===== src/rtl/snake_uart_tx.sv =====
// Byte-wide UART transmitter with a small write FIFO, sending 8N1 frames LSB first.
// Define SNAKE_UART_TX_PARITY_EN to insert an even-parity bit (8E1 frames).
module snake_uart_tx #(
    parameter int CLK_FREQ   = 25000000,
    parameter int BAUD       = 115200,
    parameter int FIFO_DEPTH = 4
) (
    input  logic       clk,
    input  logic       rstn,
    input  logic [7:0] dataTX,
    input  logic       WR_TX,
    output logic       full,
    output logic       busy,
    output logic       overflow,
    output logic       TX
);
    localparam int BAUD_DIV = (CLK_FREQ + BAUD / 2) / BAUD;
    localparam int CW       = (BAUD_DIV > 1) ? $clog2(BAUD_DIV) : 1;
    localparam int PW       = (FIFO_DEPTH > 1) ? $clog2(FIFO_DEPTH) : 1;
    localparam logic [CW-1:0] CNT_MAX = CW'(BAUD_DIV - 1);
    localparam logic [PW:0]   CNT_FULL = (PW+1)'(FIFO_DEPTH);

`ifdef SNAKE_UART_TX_PARITY_EN
    typedef enum logic [2:0] {IDLE, START, DATA, PARITY, STOP} state_t;
`else
    typedef enum logic [1:0] {IDLE, START, DATA, STOP} state_t;
`endif

    logic [7:0]    mem [FIFO_DEPTH];
    logic [PW-1:0] wr_ptr, rd_ptr;
    logic [PW:0]   count;
    logic          push, pop;

    state_t        state, state_n;
    logic [CW-1:0] cnt, cnt_n;
    logic [2:0]    bit_idx, idx_n;
    logic [7:0]    shift, shift_n;
    logic          tx, tx_n;
`ifdef SNAKE_UART_TX_PARITY_EN
    logic          par, par_n;
`endif

    // full comes from the registered count, so a write seen while full is
    // dropped even if the FSM pops in that same cycle.
    assign full     = (count == CNT_FULL);
    assign push     = WR_TX & ~full;
    assign busy     = (state != IDLE) | (count != '0);
    assign TX       = tx;

    always_ff @(posedge clk or negedge rstn) begin
        if (!rstn) begin
            wr_ptr   <= '0;
            rd_ptr   <= '0;
            count    <= '0;
            overflow <= 1'b0;
        end else begin
            if (push) wr_ptr <= wr_ptr + PW'(1);
            if (pop)  rd_ptr <= rd_ptr + PW'(1);
            case ({push, pop})
                2'b10:   count <= count + (PW+1)'(1);
                2'b01:   count <= count - (PW+1)'(1);
                default: count <= count;
            endcase
            if (WR_TX && full) overflow <= 1'b1;
        end
    end

    always_ff @(posedge clk) begin
        if (push) mem[wr_ptr] <= dataTX;
    end

    always_ff @(posedge clk or negedge rstn) begin
        if (!rstn) begin
            state   <= IDLE;
            cnt     <= '0;
            bit_idx <= '0;
            shift   <= '0;
            tx      <= 1'b1;
`ifdef SNAKE_UART_TX_PARITY_EN
            par     <= 1'b0;
`endif
        end else begin
            state   <= state_n;
            cnt     <= cnt_n;
            bit_idx <= idx_n;
            shift   <= shift_n;
            tx      <= tx_n;
`ifdef SNAKE_UART_TX_PARITY_EN
            par     <= par_n;
`endif
        end
    end

    always_comb begin
        state_n = state;
        cnt_n   = cnt + CW'(1);
        idx_n   = bit_idx;
        shift_n = shift;
        tx_n    = tx;
        pop     = 1'b0;
`ifdef SNAKE_UART_TX_PARITY_EN
        par_n   = par;
`endif
        case (state)
            IDLE: begin
                cnt_n = '0;
                tx_n  = 1'b1;
                if (count != '0) begin
                    pop     = 1'b1;
                    tx_n    = 1'b0;
                    state_n = START;
                end
            end
            START: begin
                if (cnt == CNT_MAX) begin
                    cnt_n   = '0;
                    idx_n   = '0;
                    tx_n    = shift[0];
                    state_n = DATA;
                end
            end
            DATA: begin
                if (cnt == CNT_MAX) begin
                    cnt_n = '0;
                    if (bit_idx == 3'd7) begin
`ifdef SNAKE_UART_TX_PARITY_EN
                        tx_n    = par;
                        state_n = PARITY;
`else
                        tx_n    = 1'b1;
                        state_n = STOP;
`endif
                    end else begin
                        shift_n = {1'b0, shift[7:1]};
                        idx_n   = bit_idx + 3'd1;
                        tx_n    = shift[1];
                    end
                end
            end
`ifdef SNAKE_UART_TX_PARITY_EN
            PARITY: begin
                if (cnt == CNT_MAX) begin
                    cnt_n   = '0;
                    tx_n    = 1'b1;
                    state_n = STOP;
                end
            end
`endif
            STOP: begin
                if (cnt == CNT_MAX) begin
                    cnt_n = '0;
                    // back-to-back frames: go straight to a new start bit
                    if (count != '0) begin
                        pop     = 1'b1;
                        tx_n    = 1'b0;
                        state_n = START;
                    end else begin
                        tx_n    = 1'b1;
                        state_n = IDLE;
                    end
                end
            end
            default: begin
                cnt_n   = '0;
                tx_n    = 1'b1;
                state_n = IDLE;
            end
        endcase
        if (pop) begin
            shift_n = mem[rd_ptr];
`ifdef SNAKE_UART_TX_PARITY_EN
            par_n   = ^mem[rd_ptr];
`endif
        end
    end
endmodule


===== config.mk =====
export PLATFORM = ihp-sg13g2
export DESIGN_NAME = snake_uart_tx
export DESIGN_NICKNAME = d
export VERILOG_FILES = /design/src/rtl/snake_uart_tx.sv
export SDC_FILE = /design/constraint.sdc
export NUM_CORES = 1
export LEC_CHECK = 0
export BUFFER_PORTS_ARGS = -buffer_cell sg13g2_buf_2
export CAP_MARGIN = 20
export CORE_UTILIZATION = 37
export DETAILED_ROUTE_END_ITERATION = 12
export PLACE_DENSITY_LB_ADDON = 0.15
export SYNTH_ARGS = -nofsm -noshare
export SYNTH_HDL_FRONTEND = slang
export SYNTH_SLANG_ARGS = --single-unit

===== constraint.sdc =====
create_clock -name clk -period 3.3 [get_ports clk]
set_clock_uncertainty 0.2 [all_clocks]
set_input_delay 0.33 -clock clk [delete_from_list [all_inputs] [get_ports clk]]
set_output_delay 0.33 -clock clk [all_outputs]
set_load 0.02 [all_outputs]

==> results of run 1 <==
cell type report:
cell class / count / area [sq um] / share of cell area, %
tie cells: 32 / 232 / 3.75
multi-input cells: 151 / 2120 / 34.3
clock buffers: 17 / 392 / 6.34
clock inverters: 2 / 10.9 / 0.176
flip-flops and latches: 62 / 3040 / 49.1
inverters: 7 / 38.1 / 0.616
repair buffers: 34 / 354 / 5.72
cell families (layout without fill, tap and decap cells):
| logic type | count (synthesis) | after routing | share of synthesized area, % |
|---|---|---|---|
| other | 1 | 32 | 0.137 |
| AND/OR/NAND/NOR | 65 | 65 | 11.3 |
| buffers and inverters | 17 | 60 | 2.80 |
| flip-flops | 62 | 62 | 57.2 |
| multiplexers | 54 | 54 | 21.4 |
| AO/OA/AOI/OAI | 18 | 18 | 3.38 |
| XOR/XNOR | 14 | 14 | 3.82 |
through the flow:
step / hold WS, ps / setup WS [ps] / cells / area (sq um) / total power [W]
global placement: 72.7 / 1660 / 277 / 5640 / 0.00176
global route: 21.7 / 1560 / 305 / 6190 / 0.00243
finish: 40.1 / 1680 / 305 / 6190 / 0.00232
CTS: 0.555 / 1670 / 299 / 6090 / 0.00234
floorplan: 81.0 / 1930 / 262 / 5540 / 0.00168
detailed placement: 75.8 / 1670 / 277 / 5640 / 0.00176
routing by layer:
| metal | GRT usage [%] | part of all wire (%) |
|---|---|---|
| Metal2 | 10.9 | 52 |
| Metal3 | 8.09 | 47 |
| Metal4 | 0 | 0.51 |
| Metal5 | 0 | 0 |
worst register-to-register path, stage delays in order, from the launching register on:
cell and delay [ps]:
dfrbpq_1 220, nor2_1 100, and4_1 250, and4_1 220
buf_1 190, mux2_1 210, mux2_1 110
cell usage after synthesis (2+ instances only):
| master | number | area, sq um |
|---|---|---|
| nor2_2 | 2 | 21.8 |
| and4_1 | 5 | 72.6 |
| and2_1 | 7 | 63.5 |
| mux4_1 | 8 | 305 |
| buf_1 | 5 | 36.3 |
| nand4_1 | 2 | 21.8 |
| mux2_1 | 46 | 835 |
| dfrbpq_1 | 62 | 3040 |
| nor3_1 | 3 | 27.2 |
| xor2_1 | 5 | 72.6 |
| nor2_1 | 18 | 131 |
| buf_8 | 2 | 47.2 |
| a22oi_1 | 4 | 43.4 |
| xnor2_1 | 9 | 131 |
| nand2b_1 | 3 | 27.2 |
| nand3_1 | 10 | 90.7 |
| nand2_1 | 8 | 58.1 |
| inv_1 | 7 | 38.1 |
| a21oi_1 | 6 | 54.4 |
| buf_2 | 3 | 27.2 |
| nor2b_1 | 2 | 18.1 |
| o21ai_1 | 6 | 54.4 |
| nand3b_1 | 2 | 25.4 |
registers in the layout, summed over array words and instances (netlist names):
| signal | count |
|---|---|
| mem | 32 |
| cnt | 8 |
| shift | 8 |
| bit_idx | 3 |
| count | 3 |
| rd_ptr | 2 |
| state | 2 |
| wr_ptr | 2 |
| TX | 1 |
| overflow | 1 |
power breakdown:
group / internal, W / total, W / switching (W)
logic: 0.000224 / 0.000342 / 0.000118
registers: 0.00132 / 0.00141 / 0.0000867
clock network: 0.000366 / 0.000570 / 0.000203
how the worst max path moves through the flow:
| stage | from | end | slack [ps] |
|---|---|---|---|
| floorplan | cnt[0] | shift[1] | 1930 |
| global placement | WR_TX | mem[2][5] | 1660 |
| detailed placement | WR_TX | mem[2][5] | 1670 |
| CTS | cnt[0] | shift[4] | 1670 |
| global route | cnt[0] | shift[4] | 1560 |
| finish | cnt[0] | shift[4] | 1680 |
==> impl_metrics.tcl, run 1 <==
set metrics [dict create \
    status "finished, violations left" \
    violations "fanout limit" \
    grt_pass1_wl_mm 12.1 \
    fin_nets 316 \
    hp-class "in2reg" \
    via_count 1814 \
    cp_max_fo 7 \
    cts_tree "built" \
    drtIter0Drc 95 \
    routed_wl_mm 7.30 \
    num_rows 31 \
    avgSynthCellArea_sq_um 23.0 \
    coreArea_sq_mm 0.0140 \
    required_ps 3320 \
    routedWlPerCell_um 23.9 \
    place_hpwl_mm 5.31 \
    synth_seq_cells 62 \
    power_density_mw_per_mm2 376 \
    crit_path_end_kind "flip-flop" \
    leakagePower_nw 530 \
    gp_congestion 0.455 \
    grt-ovfl-total 0 \
    fin_crit_sh_pct 49.2 \
    vias_per_cell 5.95 \
    die_w_um 155 \
    grt_max_degree 17 \
    cpLargestDelayFamily "simple AND/OR/NAND/NOR gates" \
    grt_usage_pct 4.67 \
    cts_buffers 17 \
    grt_pass1_vias 1961 \
    worst_pin_slew_ps 569 \
    drv_slew 0 \
    htreeDepth 4 \
    n_antenna_cell 0 \
    drv_cap 0 \
    rsz0062_at_grt "false" \
    synth_ff_type "dfrbpq_1" \
    fp.dieH_um 155 \
    worstSetupPathDepth 6 \
    cts_resized 0 \
    area_growth_pct 16.4 \
    critPathKind "reg2reg" \
    slew_headroom_pct 77.3 \
    path_cells "nor2_1 > and4_1 > and4_1 > buf_1 > mux2_1 > mux2_1" \
    clkTransAtPathRegs_ps 30 \
    fill_cells 804 \
    max-vdd-ir-drop_mv 5.51 \
    syn_area_sq_mm 0.00531 \
    finish.utilization_pct 44.2 \
    final_antenna_net_count 0 \
    clk_path_buf_depth 2 \
    hold_depth 2 \
    ys_seq_area_share_pct 57.2 \
    firstDrtPassIters 4 \
    drc 0 \
    max_clock_freq_mhz 616 \
    antenna_found_initial 0 \
    dieArea_sq_mm 0.0240 \
    ys_types 29 \
    setup_viol 0 \
    taps 0 \
    critPathBufInv 1 \
    cts_root_buf "buf_4" \
    drv_fanout 1 \
    r2r_start "cnt[0]" \
    wl_metal4_um 37 \
    hold-path-endpoint "overflow" \
    hold_viol 0 \
    drive_gt1_share_pct 11.5 \
    insertion_delay_ps 330 \
    max_stage_delay_ps 250 \
    port_buffers 14 \
    tns_ps 0 \
    yosysWarnings 1 \
    ios 15 \
    reg2reg_to "shift[4]" \
    hold_buffers 3 \
    r2r_slack_ps 1680 \
    post-cts-setup-buffer-count 0 \
    start_kind "flip-flop" \
    final_cell_mix "dfrbpq_1 (62), mux2_1 (46), tiehi (32)" \
    cpMaxStageDelayCell "and4_1" \
    cts.sinks 62 \
    layout.cells.most_common "dfrbpq_1" \
    dr_wl_metal3_mm 3.44 \
    metal2_length_mm 3.82 \
    r2r_cells 6 \
    arrival_ps 1640 \
    netlist_instances 231 \
    start_util_pct 37.9 \
    hp-start "WR_TX" \
    fin_crit_ps 1620 \
]
Note: power is estimated with default switching activity, not from simulation.
==> inputs of run 2 (changes only) <==
--- a/config.mk
+++ b/config.mk
@@ -5,6 +5,7 @@
 export SDC_FILE = /design/constraint.sdc
 export NUM_CORES = 1
 export LEC_CHECK = 0
+export ABC_AREA = 1
 export BUFFER_PORTS_ARGS = -buffer_cell sg13g2_buf_2
 export CAP_MARGIN = 20
 export CORE_UTILIZATION = 37
==> constraint.sdc (replaced) <==
create_clock -name clk -period 1.59 [get_ports clk]
set_clock_uncertainty 0.2 [all_clocks]
set_input_delay 0.159 -clock clk [delete_from_list [all_inputs] [get_ports clk]]
set_output_delay 0.159 -clock clk [all_outputs]
set_load 0.02 [all_outputs]
==> run 2 against run 1 <==
Critical path type unchanged. Die area increased by 2.0%. Worst setup slack worse by 1500 ps. Highest routed layer unchanged. Total power grew 100%. Fmax grew 16%. Design area grew 3.3%. The run still ends with fanout limit unresolved. Critical endpoint is now mem[0][6]. Area after synthesis is 2.5% higher. Final cell count rose by 38%.
==> impl_metrics.tcl, run 2 <==
set metrics [dict create \
    status "finished, violations left" \
    violations "fanout limit" \
    avgSynthCellArea_sq_um 16.1 \
    max-vdd-ir-drop_mv 5.65 \
    critPathBufInv 2 \
    antenna_found_initial 0 \
    r2r_slack_ps 190 \
    fin_crit_ps 1400 \
    hp-start "overflow" \
    ys_types 29 \
    dieArea_sq_mm 0.0244 \
    vias_per_cell 5.44 \
    die_w_um 156 \
    hold_viol 0 \
    wl_metal4_um 86 \
    fin_area_sq_mm 0.00639 \
    yosysTopAreaCellShare_pct 55.7 \
    path_cells "nor2_2 > nand2_1 > nand2_2 > inv_4 > nand3_1 > buf_1 > o21ai_1" \
    final_cell_count_no_fill 422 \
    area_growth_pct 17.2 \
    arrival_ps 1400 \
    drive_gt1_share_pct 14.0 \
    coreArea_sq_mm 0.0142 \
    hp-class "reg2reg" \
    htreeDepth 4 \
    netlist_top_cells_count "dfrbpq_1 (62), nand2_1 (59), o21ai_1 (56)" \
    drtIter0Drc 92 \
    start_kind "flip-flop" \
    cpMaxStageDelayCell "dfrbpq_1" \
    gp_congestion 0.454 \
    cp_max_fo 8 \
    synth_seq_cells 62 \
    n_antenna_cell 0 \
    dr_wl_metal3_mm 3.70 \
    setup_viol 0 \
    grt_usage_pct 5.33 \
    ios 15 \
    synth_ff_type "dfrbpq_1" \
    largest_register "mem" \
    whs_ps 84.9 \
    netlist_top_cells_area "dfrbpq_1 (56%), o21ai_1 (9.3%), nand2_1 (7.9%), inv_1 (3.7%), a21oi_1 (3.2%)" \
    routed_wl_mm 8.66 \
    fp.dieH_um 156 \
    tns_ps 0 \
    setup_ws_ps 194 \
    final_antenna_net_count 0 \
    clk_path_buf_depth 2 \
    place_area_sq_mm 0.00582 \
    synth_most_common_cell "dfrbpq_1" \
    dp_slack_ps 191 \
    crit_path_end_kind "flip-flop" \
    syn_area_sq_mm 0.00545 \
    place_hpwl_mm 6.48 \
    num_rows 31 \
    reg2reg_to "mem[0][6]" \
    leakagePower_nw 518 \
    fin_nets 433 \
    final_cell_mix "dfrbpq_1 (62), nand2_1 (59), o21ai_1 (56)" \
    r2r_start "count[0]" \
    top_regs "mem: 32 flops, cnt: 8 flops, shift: 8 flops" \
    slew_headroom_pct 88.5 \
    netlist_instances 339 \
    grt-ovfl-total 0 \
    via_count 2294 \
    fin_crit_sh_pct 87.8 \
    taps 0 \
    r2r_cells 7 \
    cts_tree "built" \
    cts_buffers 17 \
    grt_max_degree 17 \
    firstDrtPassIters 4 \
    critPathKind "reg2reg" \
    grt_pass1_vias 2447 \
    required_ps 1590 \
    ys_seq_area_share_pct 55.7 \
    hold_depth 1 \
    yosysWarnings 1 \
    cts_root_buf "buf_4" \
    power_density_mw_per_mm2 734 \
    grt_pass1_wl_mm 14.4 \
    metal2_length_mm 4.88 \
    largest_register_ffs 32 \
    start_util_pct 38.4 \
    cts.sinks 62 \
    rsz0062_at_grt "false" \
    hold-path-endpoint "overflow" \
    drc 0 \
    synth_top_area_cell "dfrbpq_1" \
    max_clock_freq_mhz 716 \
    layout.cells.most_common "dfrbpq_1" \
    cpLargestDelayFamily "simple AND/OR/NAND/NOR gates" \
    drv_cap 0 \
    clkTransAtPathRegs_ps 30 \
    worst_pin_slew_ps 288 \
    placed_cells 393 \
    insertion_delay_ps 330 \
    drv_fanout 1 \
    max_stage_delay_ps 230 \
    routedWlPerCell_um 20.5 \
    drv_slew 0 \
    port_buffers 14 \
]
## run 2: cell types whose count changed in the layout (fill, tap and decap cells not counted), sizes merged, moves of 5 or more
cell and change:
nand2 +61, and2 -6, mux2 -44, inv +38, and4 -5, mux4 -8, buf +11, o21ai +50
nand3 +9, a21oi +13
## run 2: layout make-up
type | instances | area [sq um]
Tie cell | 32 | 232
Clock buffer | 17 | 392
Sequential cell | 62 | 3040
Clock inverter | 2 | 10.9
Fill cell | 869 | 7790
Inverter | 45 | 274
Multi-Input combinational cell | 218 | 1970
Timing Repair Buffer | 46 | 468
## run 2: routing by layer
layer / GRT usage [%] / share of wire, % / vias to the layer above
Metal3: 8.34 / 43 / 22
Metal2: 13.6 / 56 / 986
Metal1: - / - / 1286
Metal5: 0 / 0 / -
Metal4: 0 / 0.99 / 0
## run 2: per-stage QoR
stage | power, W | utilization (%)
finish | 0.00469 | 45.1
global route | 0.00496 | 45.1
floorplan | 0.00334 | -
CTS | 0.00475 | 45.1
detailed placement | 0.00351 | 41.1
global placement | 0.00350 | 41.1
## run 2: power breakdown
part	internal, W	switching (W)	total [W]
Clock	0.000761	0.000434	0.00120
Sequential	0.00270	0.000162	0.00286
Combinational	0.000271	0.000366	0.000636
Total	0.00373	0.000961	0.00469
## run 2: worst max path at each step
stage	startpoint	end	slack (ps)	depth (start not counted)
after floorplan	cnt[5]	count[1]	450	11
after global placement	count[0]	mem[0][6]	240	7
after detailed placement	count[0]	mem[0][6]	190	7
after CTS	count[0]	mem[0][6]	190	7
after global routing	count[0]	mem[0][2]	50	7
final	count[0]	mem[0][6]	190	7
## run 2: cell families (layout without fill, tap and decap cells)
logic type	count (synthesis)	count (layout)	synth area share, %
flip-flops	62	62	55.7
multiplexers	2	2	0.666
AND/OR/NAND/NOR	126	126	19.4
AO/OA/AOI/OAI	83	83	14.3
XOR/XNOR	7	7	1.86
other	1	32	0.133
buffers and inverters	58	110	7.89
## run 2: what timing repair did
action,4_1_cts,5_1_grt
endpoints found under the hold margin,39,0
gates resized for setup,0,0
hold buffers,10,0
setup buffers,0,0
==> inputs of run 3 (changes only) <==
--- a/config.mk
+++ b/config.mk
@@ -11,6 +11,7 @@
 export CORE_UTILIZATION = 37
 export DETAILED_ROUTE_END_ITERATION = 12
 export PLACE_DENSITY_LB_ADDON = 0.15
+export REMOVE_ABC_BUFFERS = 1
 export SYNTH_ARGS = -nofsm -noshare
 export SYNTH_HDL_FRONTEND = slang
 export SYNTH_SLANG_ARGS = --single-unit
==> run 3 against run 2 <==
Sequential share of layout area up 0.11 points. Sequential cell count stayed put. Core utilization down 0.10 points. Critical path depth did not move. Combinational power increased by 3.3%. Hold slack gained 0.58 ps. Global-route usage down 0.24 points. Design area shrank 0.23%. Critical endpoint is now mem[2][2]. Via count increased by 1.2%. Clock power hardly changed. The run still ends with fanout limit unresolved. Sequential power about the same. Largest cell class unchanged.
==> impl_metrics.tcl, run 3 (synthesized netlist as in run 2, its figures left out) <==
set metrics [dict create \
    cts.sinks 62 \
    cts_tree "built" \
    dieArea_sq_mm 0.0244 \
    start_util_pct 38.4 \
    leakagePower_nw 519 \
    tns_ps 0 \
    hold_viol 0 \
    drc 0 \
    routedWlPerCell_um 19.9 \
    coreArea_sq_mm 0.0142 \
    ios 15 \
    firstDrtPassIters 4 \
    largest_register "mem" \
    fin_crit_ps 1420 \
    final_cell_mix "dfrbpq_1 (62), nand2_1 (59), o21ai_1 (56)" \
    crit_path_end_kind "flip-flop" \
    cts_buffers 17 \
    drv_fanout 1 \
    drive_gt1_share_pct 14.5 \
    violations "fanout limit" \
    area_growth_pct 17.0 \
    cpMaxStageDelayCell "nand3_1" \
    layout.cells.most_common "dfrbpq_1" \
    slew_headroom_pct 88.9 \
    via_count 2322 \
    drtIter0Drc 56 \
    grt_pass1_wl_mm 14.0 \
    place_hpwl_mm 6.27 \
    fill_cells 869 \
    max_clock_freq_mhz 706 \
    status "finished, violations left" \
    start_kind "flip-flop" \
    num_rows 31 \
    final_antenna_net_count 0 \
    cts_root_buf "buf_4" \
    fin_nets 431 \
    placed_cells 391 \
    fin_crit_sh_pct 89.1 \
    place_area_sq_mm 0.00581 \
    n_antenna_cell 0 \
    power_density_mw_per_mm2 739 \
    hp-class "reg2reg" \
    setup_viol 0 \
    fin_area_sq_mm 0.00637 \
    drv_slew 0 \
    grt-ovfl-total 0 \
    port_buffers 14 \
    insertion_delay_ps 330 \
    worst_pin_slew_ps 277 \
    taps 0 \
    drv_cap 0 \
    required_ps 1590 \
    grt_pass1_vias 2474 \
    die_w_um 156 \
    arrival_ps 1410 \
    critPathKind "reg2reg" \
    rsz0062_at_grt "false" \
    cp_max_fo 8 \
    antenna_found_initial 0 \
    max_stage_delay_ps 250 \
    top_regs "mem: 32 flops, cnt: 8 flops, shift: 8 flops" \
    grt_usage_pct 5.09 \
    fp.dieH_um 156 \
    largest_register_ffs 32 \
    final_cell_count_no_fill 420 \
    clkTransAtPathRegs_ps 30 \
    clk_path_buf_depth 2 \
    grt_max_degree 17 \
    gp_congestion 0.452 \
    routed_wl_mm 8.36 \
    path_cells "nor2_2 > nand2_1 > nand2_2 > inv_4 > nand3_1 > buf_1 > o21ai_1" \
    vias_per_cell 5.53 \
    max-vdd-ir-drop_mv 7.18 \
    htreeDepth 4 \
]
run 3: changes by cell type in the layout (fill, tap and decap cells not counted), sizes merged:
cell	change
buf	-2
run 3: final timing paths:
path	slack, ps	endpoint	from	cells past startpoint
min in group asynchronous	230	cnt[4]	rstn	2
min reg2reg	90	overflow	overflow	1
max reg2reg	170	mem[2][2]	count[0]	7
max	170	mem[2][2]	count[0]	7
max in group asynchronous	550	shift[3]	rstn	4
min	90	overflow	overflow	1
run 3: critical path, delay by kind of cell (launching register included):
kind / cells / cell delay (ps)
AO/OA/AOI/OAI: 1 / 100
flip-flops: 1 / 230
buffers and inverters: 2 / 280
AND/OR/NAND/NOR: 4 / 490
run 3: cell type report:
type	instances	area [sq um]	area share, %
tie	32	232	3.64
multi-input combinational	218	1970	31.0
clock inverter	2	10.9	0.171
timing repair buffer	44	454	7.12
inverter	45	274	4.30
clock buffer	17	392	6.15
sequential	62	3040	47.7
run 3: timing repair:
| item | in CTS | in global routing |
|---|---|---|
| setup buffers | 0 | 0 |
| hold buffers | 10 | 0 |
| hold endpoints to repair | 40 | 0 |
| gates resized for setup | 0 | 0 |
run 3: per-stage QoR:
stage                     power, W  utilization (%)  hold slack (ps)  setup WS, ps
after floorplan            0.00329                -             56.0           270
after global placement     0.00351             41.0             72.5           218
after detailed placement   0.00352             41.0             75.9           192
after CTS                  0.00475             45.0             88.0           175
after global routing       0.00495             45.0              103          49.4
final                      0.00471             45.0             85.5           173
run 3: per-layer routing:
metal | up-vias | track usage [%] | wire length [um]
Metal1 | 1284 | - | -
Metal4 | 0 | 0 | 31
Metal3 | 11 | 8.98 | 3950
Metal2 | 1027 | 11.6 | 4380
Metal5 | - | 0 | 0
run 3: power by group:
part	total, W	switching [W]	internal, W
combinational	0.000657	0.000381	0.000276
sequential	0.00286	0.000162	0.00270
clock	0.00120	0.000436	0.000760
